**src/rtl/cache_refill_arbiter_pkg.sv**
```systemverilog
// Shared types and sizing for the I/D cache refill arbiter.
// One burst is one cache line of BURST_BEATS beats.
package cache_refill_arbiter_pkg;

  localparam int ADDR_WIDTH  = 32;
  localparam int DATA_WIDTH  = 32;
  localparam int BURST_BEATS = 8;
  localparam int BEAT_CNT_W  = 3;

  typedef enum logic [2:0] {
    ST_IDLE   = 3'd0,
    ST_CMD    = 3'd1,
    ST_WBEATS = 3'd2,
    ST_RBEATS = 3'd3,
    ST_RESP   = 3'd4
  } state_t;

  // One-hot {D,I} ownership of the memory port.
  typedef enum logic [1:0] {
    GNT_NONE = 2'b00,
    GNT_I    = 2'b01,
    GNT_D    = 2'b10
  } grant_t;

  function automatic logic is_last_beat(input logic [BEAT_CNT_W-1:0] cnt);
    return cnt == BEAT_CNT_W'(BURST_BEATS - 1);
  endfunction

endpackage

```
**src/rtl/cache_refill_arbiter_if.sv**
```systemverilog
// Cache-side and memory-side signals of the refill arbiter.
// master = arbiter view, slave = caches plus memory view.
interface cache_refill_arbiter_if;
  import cache_refill_arbiter_pkg::*;

  logic                  icache_req;
  logic [ADDR_WIDTH-1:0] icache_addr;
  logic [DATA_WIDTH-1:0] icache_rdata;
  logic                  icache_rvalid;
  logic                  icache_done;

  logic                  dcache_req;
  logic                  dcache_write;
  logic [ADDR_WIDTH-1:0] dcache_addr;
  logic [DATA_WIDTH-1:0] dcache_wdata;
  logic                  dcache_wready;
  logic [DATA_WIDTH-1:0] dcache_rdata;
  logic                  dcache_rvalid;
  logic                  dcache_done;

  logic                  mem_cmd_valid;
  logic                  mem_cmd_ready;
  logic                  mem_cmd_write;
  logic [ADDR_WIDTH-1:0] mem_cmd_addr;
  logic [DATA_WIDTH-1:0] mem_wdata;
  logic                  mem_wvalid;
  logic                  mem_wready;
  logic [DATA_WIDTH-1:0] mem_rdata;
  logic                  mem_rvalid;

  logic [1:0]            grant;

  modport master (
    input  icache_req, icache_addr, dcache_req, dcache_write, dcache_addr, dcache_wdata,
           mem_cmd_ready, mem_wready, mem_rdata, mem_rvalid,
    output icache_rdata, icache_rvalid, icache_done, dcache_wready, dcache_rdata,
           dcache_rvalid, dcache_done, mem_cmd_valid, mem_cmd_write, mem_cmd_addr,
           mem_wdata, mem_wvalid, grant
  );

  modport slave (
    output icache_req, icache_addr, dcache_req, dcache_write, dcache_addr, dcache_wdata,
           mem_cmd_ready, mem_wready, mem_rdata, mem_rvalid,
    input  icache_rdata, icache_rvalid, icache_done, dcache_wready, dcache_rdata,
           dcache_rvalid, dcache_done, mem_cmd_valid, mem_cmd_write, mem_cmd_addr,
           mem_wdata, mem_wvalid, grant
  );

endinterface

```
**src/rtl/cache_refill_arbiter_rr.sv**
```systemverilog
// Two-way round-robin arbiter: req = {D,I}; pointer moves on every granted update.
module refill_rr_arbiter
  import cache_refill_arbiter_pkg::*;
(
  input  logic       clk,
  input  logic       rst,
  input  logic [1:0] req,
  input  logic       update,
  output grant_t     grant
);

  logic prefer_d_r;

  always_comb begin
    grant = GNT_NONE;
    case (req)
      2'b01:   grant = GNT_I;
      2'b10:   grant = GNT_D;
      2'b11:   grant = prefer_d_r ? GNT_D : GNT_I;
      default: grant = GNT_NONE;
    endcase
  end

  // After a grant the other side is favoured next time.
  always_ff @(posedge clk or posedge rst) begin
    if (rst) begin
      prefer_d_r <= 1'b1;
    end else if (update && (grant != GNT_NONE)) begin
      prefer_d_r <= (grant == GNT_I);
    end else begin
      prefer_d_r <= prefer_d_r;
    end
  end

endmodule

```
**src/rtl/cache_refill_arbiter.sv**
```systemverilog
// Shares one burst memory port between I-cache refills and D-cache refills/writebacks.
// Sequence per transaction: IDLE (grant) -> CMD -> RBEATS/WBEATS -> RESP (done pulse).
module cache_refill_arbiter
  import cache_refill_arbiter_pkg::*;
(
  input  logic                   clk,
  input  logic                   rst,
  cache_refill_arbiter_if.master bus
);

  logic [1:0]            rst_sync_r;
  logic                  rst_int;
  state_t                state_r, state_s;
  grant_t                arb_grant_s, owner_r;
  logic                  arb_update_s;
  logic [ADDR_WIDTH-1:0] addr_r;
  logic                  write_r;
  logic [BEAT_CNT_W-1:0] cnt_r, cnt_s;
  logic [DATA_WIDTH-1:0] irdata_r, drdata_r;
  logic                  irvalid_r, drvalid_r, idone_r, ddone_r;

  // Reset asserts immediately but releases only after two clean clock edges.
  always_ff @(posedge clk or posedge rst) begin
    if (rst) begin
      rst_sync_r <= 2'b11;
    end else begin
      rst_sync_r <= {rst_sync_r[0], 1'b0};
    end
  end
  assign rst_int = rst_sync_r[1];

  refill_rr_arbiter u_arb (
    .clk    (clk),
    .rst    (rst_int),
    .req    ({bus.dcache_req, bus.icache_req}),
    .update (arb_update_s),
    .grant  (arb_grant_s)
  );

  always_comb begin
    state_s      = state_r;
    cnt_s        = cnt_r;
    arb_update_s = 1'b0;
    case (state_r)
      ST_IDLE: begin
        if (arb_grant_s != GNT_NONE) begin
          state_s      = ST_CMD;
          arb_update_s = 1'b1;
        end else begin
          state_s = ST_IDLE;
        end
      end
      ST_CMD: begin
        if (bus.mem_cmd_ready) begin
          state_s = write_r ? ST_WBEATS : ST_RBEATS;
          cnt_s   = {BEAT_CNT_W{1'b0}};
        end else begin
          state_s = ST_CMD;
        end
      end
      ST_RBEATS, ST_WBEATS: begin
        if ((state_r == ST_RBEATS) ? bus.mem_rvalid : bus.mem_wready) begin
          cnt_s   = cnt_r + BEAT_CNT_W'(1);
          state_s = is_last_beat(cnt_r) ? ST_RESP : state_r;
        end else begin
          state_s = state_r;
        end
      end
      ST_RESP: state_s = ST_IDLE;
      default: state_s = ST_IDLE;
    endcase
  end

  // State, beat counter and the request latched at grant time.
  always_ff @(posedge clk or posedge rst_int) begin
    if (rst_int) begin
      state_r <= ST_IDLE;
      cnt_r   <= {BEAT_CNT_W{1'b0}};
      owner_r <= GNT_NONE;
      addr_r  <= {ADDR_WIDTH{1'b0}};
      write_r <= 1'b0;
    end else begin
      state_r <= state_s;
      cnt_r   <= cnt_s;
      if (arb_update_s) begin
        owner_r <= arb_grant_s;
        addr_r  <= (arb_grant_s == GNT_D) ? bus.dcache_addr : bus.icache_addr;
        write_r <= (arb_grant_s == GNT_D) && bus.dcache_write;
      end else if (state_r == ST_RESP) begin
        owner_r <= GNT_NONE;
      end else begin
        owner_r <= owner_r;
      end
    end
  end

  // Read beats are steered to the owner one cycle late; DONE lands with the last of them.
  always_ff @(posedge clk or posedge rst_int) begin
    if (rst_int) begin
      irdata_r  <= {DATA_WIDTH{1'b0}};
      drdata_r  <= {DATA_WIDTH{1'b0}};
      irvalid_r <= 1'b0;
      drvalid_r <= 1'b0;
      idone_r   <= 1'b0;
      ddone_r   <= 1'b0;
    end else begin
      irvalid_r <= (state_r == ST_RBEATS) && bus.mem_rvalid && (owner_r == GNT_I);
      drvalid_r <= (state_r == ST_RBEATS) && bus.mem_rvalid && (owner_r == GNT_D);
      irdata_r  <= ((state_r == ST_RBEATS) && bus.mem_rvalid && (owner_r == GNT_I)) ? bus.mem_rdata : irdata_r;
      drdata_r  <= ((state_r == ST_RBEATS) && bus.mem_rvalid && (owner_r == GNT_D)) ? bus.mem_rdata : drdata_r;
      idone_r   <= (state_s == ST_RESP) && (state_r != ST_RESP) && (owner_r == GNT_I);
      ddone_r   <= (state_s == ST_RESP) && (state_r != ST_RESP) && (owner_r == GNT_D);
    end
  end

  assign bus.icache_rdata  = irdata_r;
  assign bus.icache_rvalid = irvalid_r;
  assign bus.icache_done   = idone_r;
  assign bus.dcache_rdata  = drdata_r;
  assign bus.dcache_rvalid = drvalid_r;
  assign bus.dcache_done   = ddone_r;
  assign bus.grant         = owner_r;

  assign bus.mem_cmd_valid = (state_r == ST_CMD);
  assign bus.mem_cmd_addr  = (state_r == ST_CMD) ? addr_r : {ADDR_WIDTH{1'b0}};
  assign bus.mem_cmd_write = (state_r == ST_CMD) && write_r;
  assign bus.mem_wvalid    = (state_r == ST_WBEATS);
  assign bus.mem_wdata     = (state_r == ST_WBEATS) ? bus.dcache_wdata : {DATA_WIDTH{1'b0}};
  assign bus.dcache_wready = (state_r == ST_WBEATS) && bus.mem_wready;

endmodule

```
**src/flat_wrapper.sv**
```systemverilog
// flat-port wrapper written by rule: the top's interface ports become plain ports
module cache_refill_arbiter_flat import cache_refill_arbiter_pkg::*;
  (clk, rst, bus_icache_req, bus_icache_addr, bus_dcache_req, bus_dcache_write, bus_dcache_addr, bus_dcache_wdata, bus_mem_cmd_ready, bus_mem_wready, bus_mem_rdata, bus_mem_rvalid, bus_icache_rdata, bus_icache_rvalid, bus_icache_done, bus_dcache_wready, bus_dcache_rdata, bus_dcache_rvalid, bus_dcache_done, bus_mem_cmd_valid, bus_mem_cmd_write, bus_mem_cmd_addr, bus_mem_wdata, bus_mem_wvalid, bus_grant);
  cache_refill_arbiter_if bus_i ();
  input  logic clk;
  input  logic rst;
  input wire logic [$bits(bus_i.icache_req)-1:0] bus_icache_req;
  input wire logic [$bits(bus_i.icache_addr)-1:0] bus_icache_addr;
  input wire logic [$bits(bus_i.dcache_req)-1:0] bus_dcache_req;
  input wire logic [$bits(bus_i.dcache_write)-1:0] bus_dcache_write;
  input wire logic [$bits(bus_i.dcache_addr)-1:0] bus_dcache_addr;
  input wire logic [$bits(bus_i.dcache_wdata)-1:0] bus_dcache_wdata;
  input wire logic [$bits(bus_i.mem_cmd_ready)-1:0] bus_mem_cmd_ready;
  input wire logic [$bits(bus_i.mem_wready)-1:0] bus_mem_wready;
  input wire logic [$bits(bus_i.mem_rdata)-1:0] bus_mem_rdata;
  input wire logic [$bits(bus_i.mem_rvalid)-1:0] bus_mem_rvalid;
  output wire logic [$bits(bus_i.icache_rdata)-1:0] bus_icache_rdata;
  output wire logic [$bits(bus_i.icache_rvalid)-1:0] bus_icache_rvalid;
  output wire logic [$bits(bus_i.icache_done)-1:0] bus_icache_done;
  output wire logic [$bits(bus_i.dcache_wready)-1:0] bus_dcache_wready;
  output wire logic [$bits(bus_i.dcache_rdata)-1:0] bus_dcache_rdata;
  output wire logic [$bits(bus_i.dcache_rvalid)-1:0] bus_dcache_rvalid;
  output wire logic [$bits(bus_i.dcache_done)-1:0] bus_dcache_done;
  output wire logic [$bits(bus_i.mem_cmd_valid)-1:0] bus_mem_cmd_valid;
  output wire logic [$bits(bus_i.mem_cmd_write)-1:0] bus_mem_cmd_write;
  output wire logic [$bits(bus_i.mem_cmd_addr)-1:0] bus_mem_cmd_addr;
  output wire logic [$bits(bus_i.mem_wdata)-1:0] bus_mem_wdata;
  output wire logic [$bits(bus_i.mem_wvalid)-1:0] bus_mem_wvalid;
  output wire logic [$bits(bus_i.grant)-1:0] bus_grant;
  assign bus_i.icache_req = bus_icache_req;
  assign bus_i.icache_addr = bus_icache_addr;
  assign bus_i.dcache_req = bus_dcache_req;
  assign bus_i.dcache_write = bus_dcache_write;
  assign bus_i.dcache_addr = bus_dcache_addr;
  assign bus_i.dcache_wdata = bus_dcache_wdata;
  assign bus_i.mem_cmd_ready = bus_mem_cmd_ready;
  assign bus_i.mem_wready = bus_mem_wready;
  assign bus_i.mem_rdata = bus_mem_rdata;
  assign bus_i.mem_rvalid = bus_mem_rvalid;
  assign bus_icache_rdata = bus_i.icache_rdata;
  assign bus_icache_rvalid = bus_i.icache_rvalid;
  assign bus_icache_done = bus_i.icache_done;
  assign bus_dcache_wready = bus_i.dcache_wready;
  assign bus_dcache_rdata = bus_i.dcache_rdata;
  assign bus_dcache_rvalid = bus_i.dcache_rvalid;
  assign bus_dcache_done = bus_i.dcache_done;
  assign bus_mem_cmd_valid = bus_i.mem_cmd_valid;
  assign bus_mem_cmd_write = bus_i.mem_cmd_write;
  assign bus_mem_cmd_addr = bus_i.mem_cmd_addr;
  assign bus_mem_wdata = bus_i.mem_wdata;
  assign bus_mem_wvalid = bus_i.mem_wvalid;
  assign bus_grant = bus_i.grant;
  cache_refill_arbiter u_core (.clk(clk), .rst(rst), .bus(bus_i));
endmodule
```
**config.mk**
```make
export PLATFORM = asap7
export DESIGN_NAME = cache_refill_arbiter_flat
export DESIGN_NICKNAME = d
export VERILOG_FILES = /design/src/rtl/cache_refill_arbiter_pkg.sv /design/src/rtl/cache_refill_arbiter_if.sv /design/src/rtl/cache_refill_arbiter_rr.sv /design/src/rtl/cache_refill_arbiter.sv /design/src/flat_wrapper.sv
export SDC_FILE = /design/constraint.sdc
export NUM_CORES = 1
export LEC_CHECK = 0
export BUFFER_PORTS_ARGS = -buffer_cell BUFx2_ASAP7_75t_R
export CORE_UTILIZATION = 54
export CORNER = BC
export DETAILED_ROUTE_END_ITERATION = 8
export PLACE_DENSITY = 0.87
export SKIP_CTS_REPAIR_TIMING = 1
export SLEW_MARGIN = 0
export SYNTH_ARGS = -nofsm -noshare
export SYNTH_HDL_FRONTEND = slang
export SYNTH_SLANG_ARGS = --single-unit
```
**constraint.sdc**
```tcl
# times in ps, capacitances in fF
create_clock -name clk -period 592 [get_ports clk]
set_input_delay 29.6 -clock clk [delete_from_list [all_inputs] [get_ports clk]]
set_output_delay 29.6 -clock clk [all_outputs]
set_load 1 [all_outputs]
```
==> flow_metrics.env, run 1 <==
export IMPL_status="complete, no violations"
export IMPL_fillCellCount=799
export IMPL_crit_start="u_core.state_r[0]$_DFF_PP0_"
export IMPL_syn_area_per_cell_um2=0.145
export IMPL_min_path_type="primary input to flip-flop"
export IMPL_netlist_top_cells_area="DFFASRHQNx1, AND2x2, OA31x2"
export IMPL_clk_path_buf_depth=2
export IMPL_yosys_area_top_type_share_pct=48.4
export IMPL_ant_nets=0
export IMPL_slew_headroom_pct=25.4
export IMPL_cts_tree="done"
export IMPL_core_um2=158
export IMPL_grt_max_degree=111
export IMPL_ios=274
export IMPL_firstDrtPassIters=3
export IMPL_clock_latency_ps=50
export IMPL_timing_critical_path_required_ps=630
export IMPL_m3_length_um=928
export IMPL_synth_warnings=1
export IMPL_critPathKind="flip-flop to flip-flop"
export IMPL_dp_cells=1045
export IMPL_fp_dieW_um=14.8
export IMPL_multiInputGateArea_um2=38.1
export IMPL_clkSinkCount=112
export IMPL_root_buffer="BUFx4"
export IMPL_num_vias=6836
export IMPL_die_area_um2=218
export IMPL_grt_usage_pct=11.6
export IMPL_setup_ws_ps=294
export IMPL_die_y_um=14.8
export IMPL_syn_to_final_growth_pct=30.9
export IMPL_port_buffers=273
export IMPL_drt_iter0_markers=183
export IMPL_ir_worst_vdd_uv=3970
export IMPL_report_final_slew_viol_count=0
export IMPL_dr_wl_m4_um=361
export IMPL_regArea_um2=42.5
export IMPL_n_antenna_cell=0
export IMPL_endpoint_kind="flip-flop"
export IMPL_worstSetupStartpointType="flip-flop"
export IMPL_hold_viol=0
export IMPL_yosys_area_top_type="DFFASRHQNx1"
export IMPL_fin_nets=1107
export IMPL_drv_cap=0
export IMPL_synthesis_area_um2=87.8
export IMPL_hold_start="bus_dcache_write"
export IMPL_p_per_area_mw_per_mm2=13300
export IMPL_r2r_slack_ps=294
export IMPL_wl_m2_um=637
export IMPL_drive_gt1_share_pct=51.7
export IMPL_worst_pin_slew_ps=239
export IMPL_netlist_instances=606
export IMPL_arrival_ps=336
export IMPL_r2r_start="u_core.state_r[0]$_DFF_PP0_"
export IMPL_grt_pass1_wl_mm=3.20
export IMPL_wl_per_cell_um=1.95
export IMPL_seq_area_frac_synth_pct=48.4
export IMPL_finalCritPeriodShare_pct=50.3
export IMPL_clk_pin_slew_worst_paths_ps=24
export IMPL_synth_cell_types=26
export IMPL_total_power_mw=1.52
export IMPL_grt_pass1_vias=6563
export IMPL_timing_rr_end="u_core.bus.dcache_rdata[20]$_DFFE_PP0P_"
export IMPL_wl_mm=2.08
export IMPL_drc=0
export IMPL_ctsHtreeMaxLevel=3
export IMPL_fin_worst_skew_ps=4.02
export IMPL_final_min_clock_period_ps=298
export IMPL_avgViaCountPerCell=6.40
export IMPL_ys_seq_elements=112
export IMPL_critPathMaxFanout=66
export IMPL_grt_ovfl_total=0
export IMPL_place_ws_ps=315
export IMPL_gp_congestion=0.568
export IMPL_final_util_pct=72.9
export IMPL_r2r_cells=4
export IMPL_setup_viol=0
export IMPL_fin_setup_tns_ps=0
export IMPL_fmax_ghz=3.36
export IMPL_rsz0062_at_grt="no"
export IMPL_total_leakage_power_nw=55.9
export IMPL_cp_endpoint="u_core.bus.dcache_rdata[20]$_DFFE_PP0P_"
export IMPL_start_util_pct=55.7
export IMPL_stdcell_count=1068
export IMPL_hpwlAfterDp_mm=1.60
export IMPL_placementRows=46
export IMPL_cts_buffers=9
==> cells in the final DEF, fill, tap and decap left out, types with 2 or more instances in the layout <==
cell type and count:
BUFx3 2, NAND2x1 40, AO21x1 7, NOR2x1 35
BUFx2 281, AND3x1 7, OA21x2 66, AOI21x1 3
BUFx4 9, DFFASRHQNx1 112, OA31x2 32, AO32x1 2
INVx1 80, AND2x2 102, OR3x1 65, OAI22x1 2
AO221x1 2, BUFx6f 2, TIEHIx1 112, NOR2x2 2
==> stage by stage <==
step	cell area [µm²]	hold slack (ps)
after global routing	115	0.917
after global placement	112	31.0
after floorplan	92.6	19.9
after detailed placement	112	31.3
after CTS	114	-27.2
final	115	3.59
==> sequential cells by signal, indices dropped and copies added (netlist names) <==
| signal | flops |
|---|---|
| u_core.bus.icache_rdata | 32 |
| u_core.bus.icache_done | 1 |
| u_core.write_r | 1 |
| u_core.addr_r | 32 |
| u_core.rst_sync_r | 2 |
| u_core.bus.dcache_rvalid | 1 |
| u_core.u_arb.prefer_d_r | 1 |
| u_core.bus.dcache_done | 1 |
| u_core.state_r | 3 |
| u_core.bus.dcache_rdata | 32 |
| u_core.bus.icache_rvalid | 1 |
| u_core.bus.grant | 2 |
| u_core.cnt_r | 3 |
==> cells in the mapped netlist <==
| library cell | count |
|---|---|
| BUFx4f | 3 |
| AO221x1 | 2 |
| AO22x1 | 1 |
| AOI21x1 | 3 |
| AO32x1 | 2 |
| NAND2x1 | 40 |
| OAI21x1 | 1 |
| INVx2 | 1 |
| BUFx3 | 11 |
| INVx1 | 80 |
| AND3x1 | 7 |
| BUFx2 | 23 |
| BUFx6f | 4 |
| OA31x2 | 32 |
| NOR2x2 | 2 |
| TIELOx1 | 1 |
| AND2x2 | 102 |
| OR2x2 | 1 |
| TIEHIx1 | 1 |
| NOR2x1 | 35 |
| OA21x2 | 66 |
| DFFASRHQNx1 | 112 |
| OR3x1 | 66 |
| OAI22x1 | 2 |
| AO21x1 | 7 |
| OR4x1 | 1 |
==> where the power goes <==
part           switching (mW)  internal, mW  leakage [nW]
Sequential             0.0802         0.496          13.5
Combinational           0.364         0.422          41.0
Clock                  0.0985        0.0637          1.43
==> final cells by class <==
class / count / area share (%)
Clock buffer: 12 / 1.22
Clock inverter: 4 / 0.723
Inverter: 81 / 3.10
Multi-Input combinational cell: 370 / 33.2
Sequential cell: 112 / 37.0
Tap cell: 92 / 2.34
Tie cell: 113 / 4.30
Timing Repair Buffer: 284 / 18.2
==> routing by layer <==
layer	vias up	global-route usage, %	share of wire (%)
M1	2548	-	-
M2	3532	24.9	31
M3	590	21.5	45
M4	164	6.36	17
M5	2	4.81	7.4
M6	0	0	0.048
M7	-	0	0
==> how the worst min path moves through the flow <==
stage	slack (ps)	depth (start not counted)	endpoint
after global placement	31	1	u_core.rst_sync_r[1]$_DFF_PP1_
final	4	3	u_core.write_r$_DFFE_PP0P_
after global routing	0.9	3	u_core.addr_r[15]$_DFFE_PP0P_
after detailed placement	31	1	u_core.rst_sync_r[1]$_DFF_PP1_
after floorplan	20	1	u_core.rst_sync_r[0]$_DFF_PP1_
after CTS	-27	2	u_core.rst_sync_r[0]$_DFF_PP1_
==> critical path, cell delays in order (launching register included) <==
cell         delay [ps]
DFFASRHQNx1          67
OR4x1                33
BUFx3                38
NOR2x2               74
OA21x2               30
==> cell families after synthesis <==
| kind of cell | after synthesis | synth area share [%] |
|---|---|---|
| AND/OR/NAND/NOR | 254 | 25.5 |
| flip-flops | 112 | 48.4 |
| buffers and inverters | 122 | 8.12 |
| other | 2 | 0.0997 |
| AO/OA/AOI/OAI | 116 | 18.0 |
No activity file was read; power rests on OpenSTA's default activity.
==> run 2: changes to the inputs <==
- CORE_UTILIZATION: 54 -> 46
- PLACE_DENSITY: 0.87 -> 0.79
- clock period: 592 -> 270 ps (I/O delays scaled with it)
==> run 2 against run 1 <==
Sequential share of layout area down 4.3 points. Sequential power grew 120%. Sequential cell count is the same. Cell count rose by 20%. Critical endpoint is now bus_mem_cmd_addr[10]. Highest routed layer is now M5.
==> flow_metrics.env, run 2 (same netlist as run 1, synthesis figures left out) <==
export IMPL_arrival_ps=245
export IMPL_final_min_clock_period_ps=258
export IMPL_drc=0
export IMPL_port_buffers=273
export IMPL_cts_buffers=9
export IMPL_die_y_um=15.8
export IMPL_clkSinkCount=112
export IMPL_wl_mm=2.45
export IMPL_critPathKind="flip-flop to output pin"
export IMPL_pwr_share_comb_pct=54.6
export IMPL_clk_path_buf_depth=2
export IMPL_setup_viol=0
export IMPL_die_area_um2=250
export IMPL_top_layer="M5"
export IMPL_n_antenna_cell=0
export IMPL_min_path_type="primary input to flip-flop"
export IMPL_ant_nets=0
export IMPL_postPlaceCellArea_um2=113
export IMPL_setup_ws_ps=11.8
export IMPL_p_int_mw=2.27
export IMPL_p_seq_share_pct=35.8
export IMPL_hpwlAfterDp_mm=1.65
export IMPL_grt_pass1_wl_mm=3.28
export IMPL_num_vias=8056
export IMPL_slew_headroom_pct=68.3
export IMPL_grt_max_degree=39
export IMPL_drv_cap=0
export IMPL_wl_per_cell_um=1.91
export IMPL_crit_slowest_cell="DFFASRHQNx1"
export IMPL_grt_usage_pct=10.2
export IMPL_critPathMaxFanout=13
export IMPL_path_delay_family="simple AND/OR/NAND/NOR gates"
export IMPL_syn_to_final_growth_pct=48.3
export IMPL_crit_buf_inv=2
export IMPL_root_buffer="BUFx4"
export IMPL_path_cells="NAND2x1, OR2x2, BUFx3, NOR2x1, BUFx2"
export IMPL_hold_viol=0
export IMPL_max_stage_delay_ps=66
export IMPL_fin_nets=1312
export IMPL_power_switching_mw=1.27
export IMPL_cts_tree="done"
export IMPL_final_area_um2=130
export IMPL_place_ws_ps=59.3
export IMPL_drt_iter0_markers=176
export IMPL_p_per_area_mw_per_mm2=27200
export IMPL_drive_gt1_share_pct=60.2
export IMPL_gp_congestion=0.566
export IMPL_avgViaCountPerCell=6.29
export IMPL_fin_worst_skew_ps=3.66
export IMPL_core_um2=186
export IMPL_switching_share_pct=35.9
export IMPL_endpoint_kind="output pin"
export IMPL_total_leakage_power_nw=65.7
export IMPL_report_final_slew_viol_count=0
export IMPL_ctsHtreeMaxLevel=3
export IMPL_ir_worst_vdd_uv=7660
export IMPL_ios=274
export IMPL_clk_pin_slew_worst_paths_ps=24
export IMPL_worstSetupStartpointType="flip-flop"
export IMPL_firstDrtPassIters=4
export IMPL_fmax_ghz=3.87
export IMPL_mostFrequentLayoutCells="BUFx2, DFFASRHQNx1, TIEHIx1"
export IMPL_placementRows=50
export IMPL_worst_pin_slew_ps=101
export IMPL_rsz0062_at_grt="no"
export IMPL_grt_pass1_vias=6545
export IMPL_m3_length_mm=1.17
export IMPL_grt_ovfl_total=0
export IMPL_finalCritPeriodShare_pct=95.6
export IMPL_wl_m2_um=767
export IMPL_p_clk_share_pct=9.6
export IMPL_dr_wl_m4_um=354
export IMPL_start_util_pct=47.2
export IMPL_timing_critical_path_required_ps=257
export IMPL_fin_setup_tns_ps=0
export IMPL_fp_dieW_um=15.8
export IMPL_status="complete, no violations"
export IMPL_mostFrequentLayoutCell="BUFx2"
export IMPL_clock_latency_ps=50
-- run 2: layout make-up --
cell class              count  area, µm²
well taps                 100       2.92
clock inverters             6       1.02
clock buffers              10       1.09
repair buffers            489       36.0
flip-flops and latches    112       42.5
fillers                   875       55.7
multi-input cells         370       38.1
inverters                  81       3.56
tie cells                 113       4.94
-- run 2: power by group through the flow --
stage	clock, mW	sequential (mW)	combinational, mW
5_1_grt	0.361	1.28	2.02
2_1_floorplan	0	1.27	1.27
6_report	0.340	1.27	1.93
4_1_cts	0.341	1.26	1.73
3_5_place_dp	0	1.28	1.73
3_3_place_gp	0	1.28	1.71
-- run 2: final timing paths --
| path | cells after the start | from | slack [ps] | end |
|---|---|---|---|---|
| min in group asynchronous | 6 | rst | 4 | u_core.rst_sync_r[1]$_DFF_PP1_ |
| min | 4 | bus_mem_rdata[1] | 2 | u_core.bus.icache_rdata[1]$_DFFE_PP0P_ |
| min reg2reg | 1 | u_core.rst_sync_r[0]$_DFF_PP1_ | 32 | u_core.rst_sync_r[1]$_DFF_PP1_ |
| max reg2reg | 6 | u_core.state_r[0]$_DFF_PP0_ | 31 | u_core.addr_r[21]$_DFFE_PP0P_ |
| max in group asynchronous | 1 | u_core.rst_sync_r[1]$_DFF_PP1_ | 142 | u_core.cnt_r[0]$_DFFE_PP0P_ |
| max | 5 | u_core.state_r[1]$_DFF_PP0_ | 12 | bus_mem_cmd_addr[10] |
-- run 2: stage by stage --
stage,std cells,power [mW],hold WS (ps),utilization [%]
after floorplan,717,2.53,3.79,-
after global placement,1064,2.99,17.2,61.0
after detailed placement,1064,3.01,17.9,61.0
after CTS,1080,3.34,-42.8,62.1
after global routing,1281,3.66,-0.471,70.0
final,1281,3.54,1.81,70.0
-- run 2: metal layers --
metal  global-route usage (%)  vias to the layer above
M5                       4.18                        0
M7                          0                        -
M3                       18.7                      720
M1                          -                     2958
M2                       22.7                     4219
M4                       5.28                      159
M6                          0                        0
-- run 2: worst reg2reg max path, stage by stage (launching register included) --
cell         delay (ps)
DFFASRHQNx1          68
INVx1                21
OR3x2                40
BUFx6f               31
NAND2x1              32
OA31x2               23
BUFx2                13
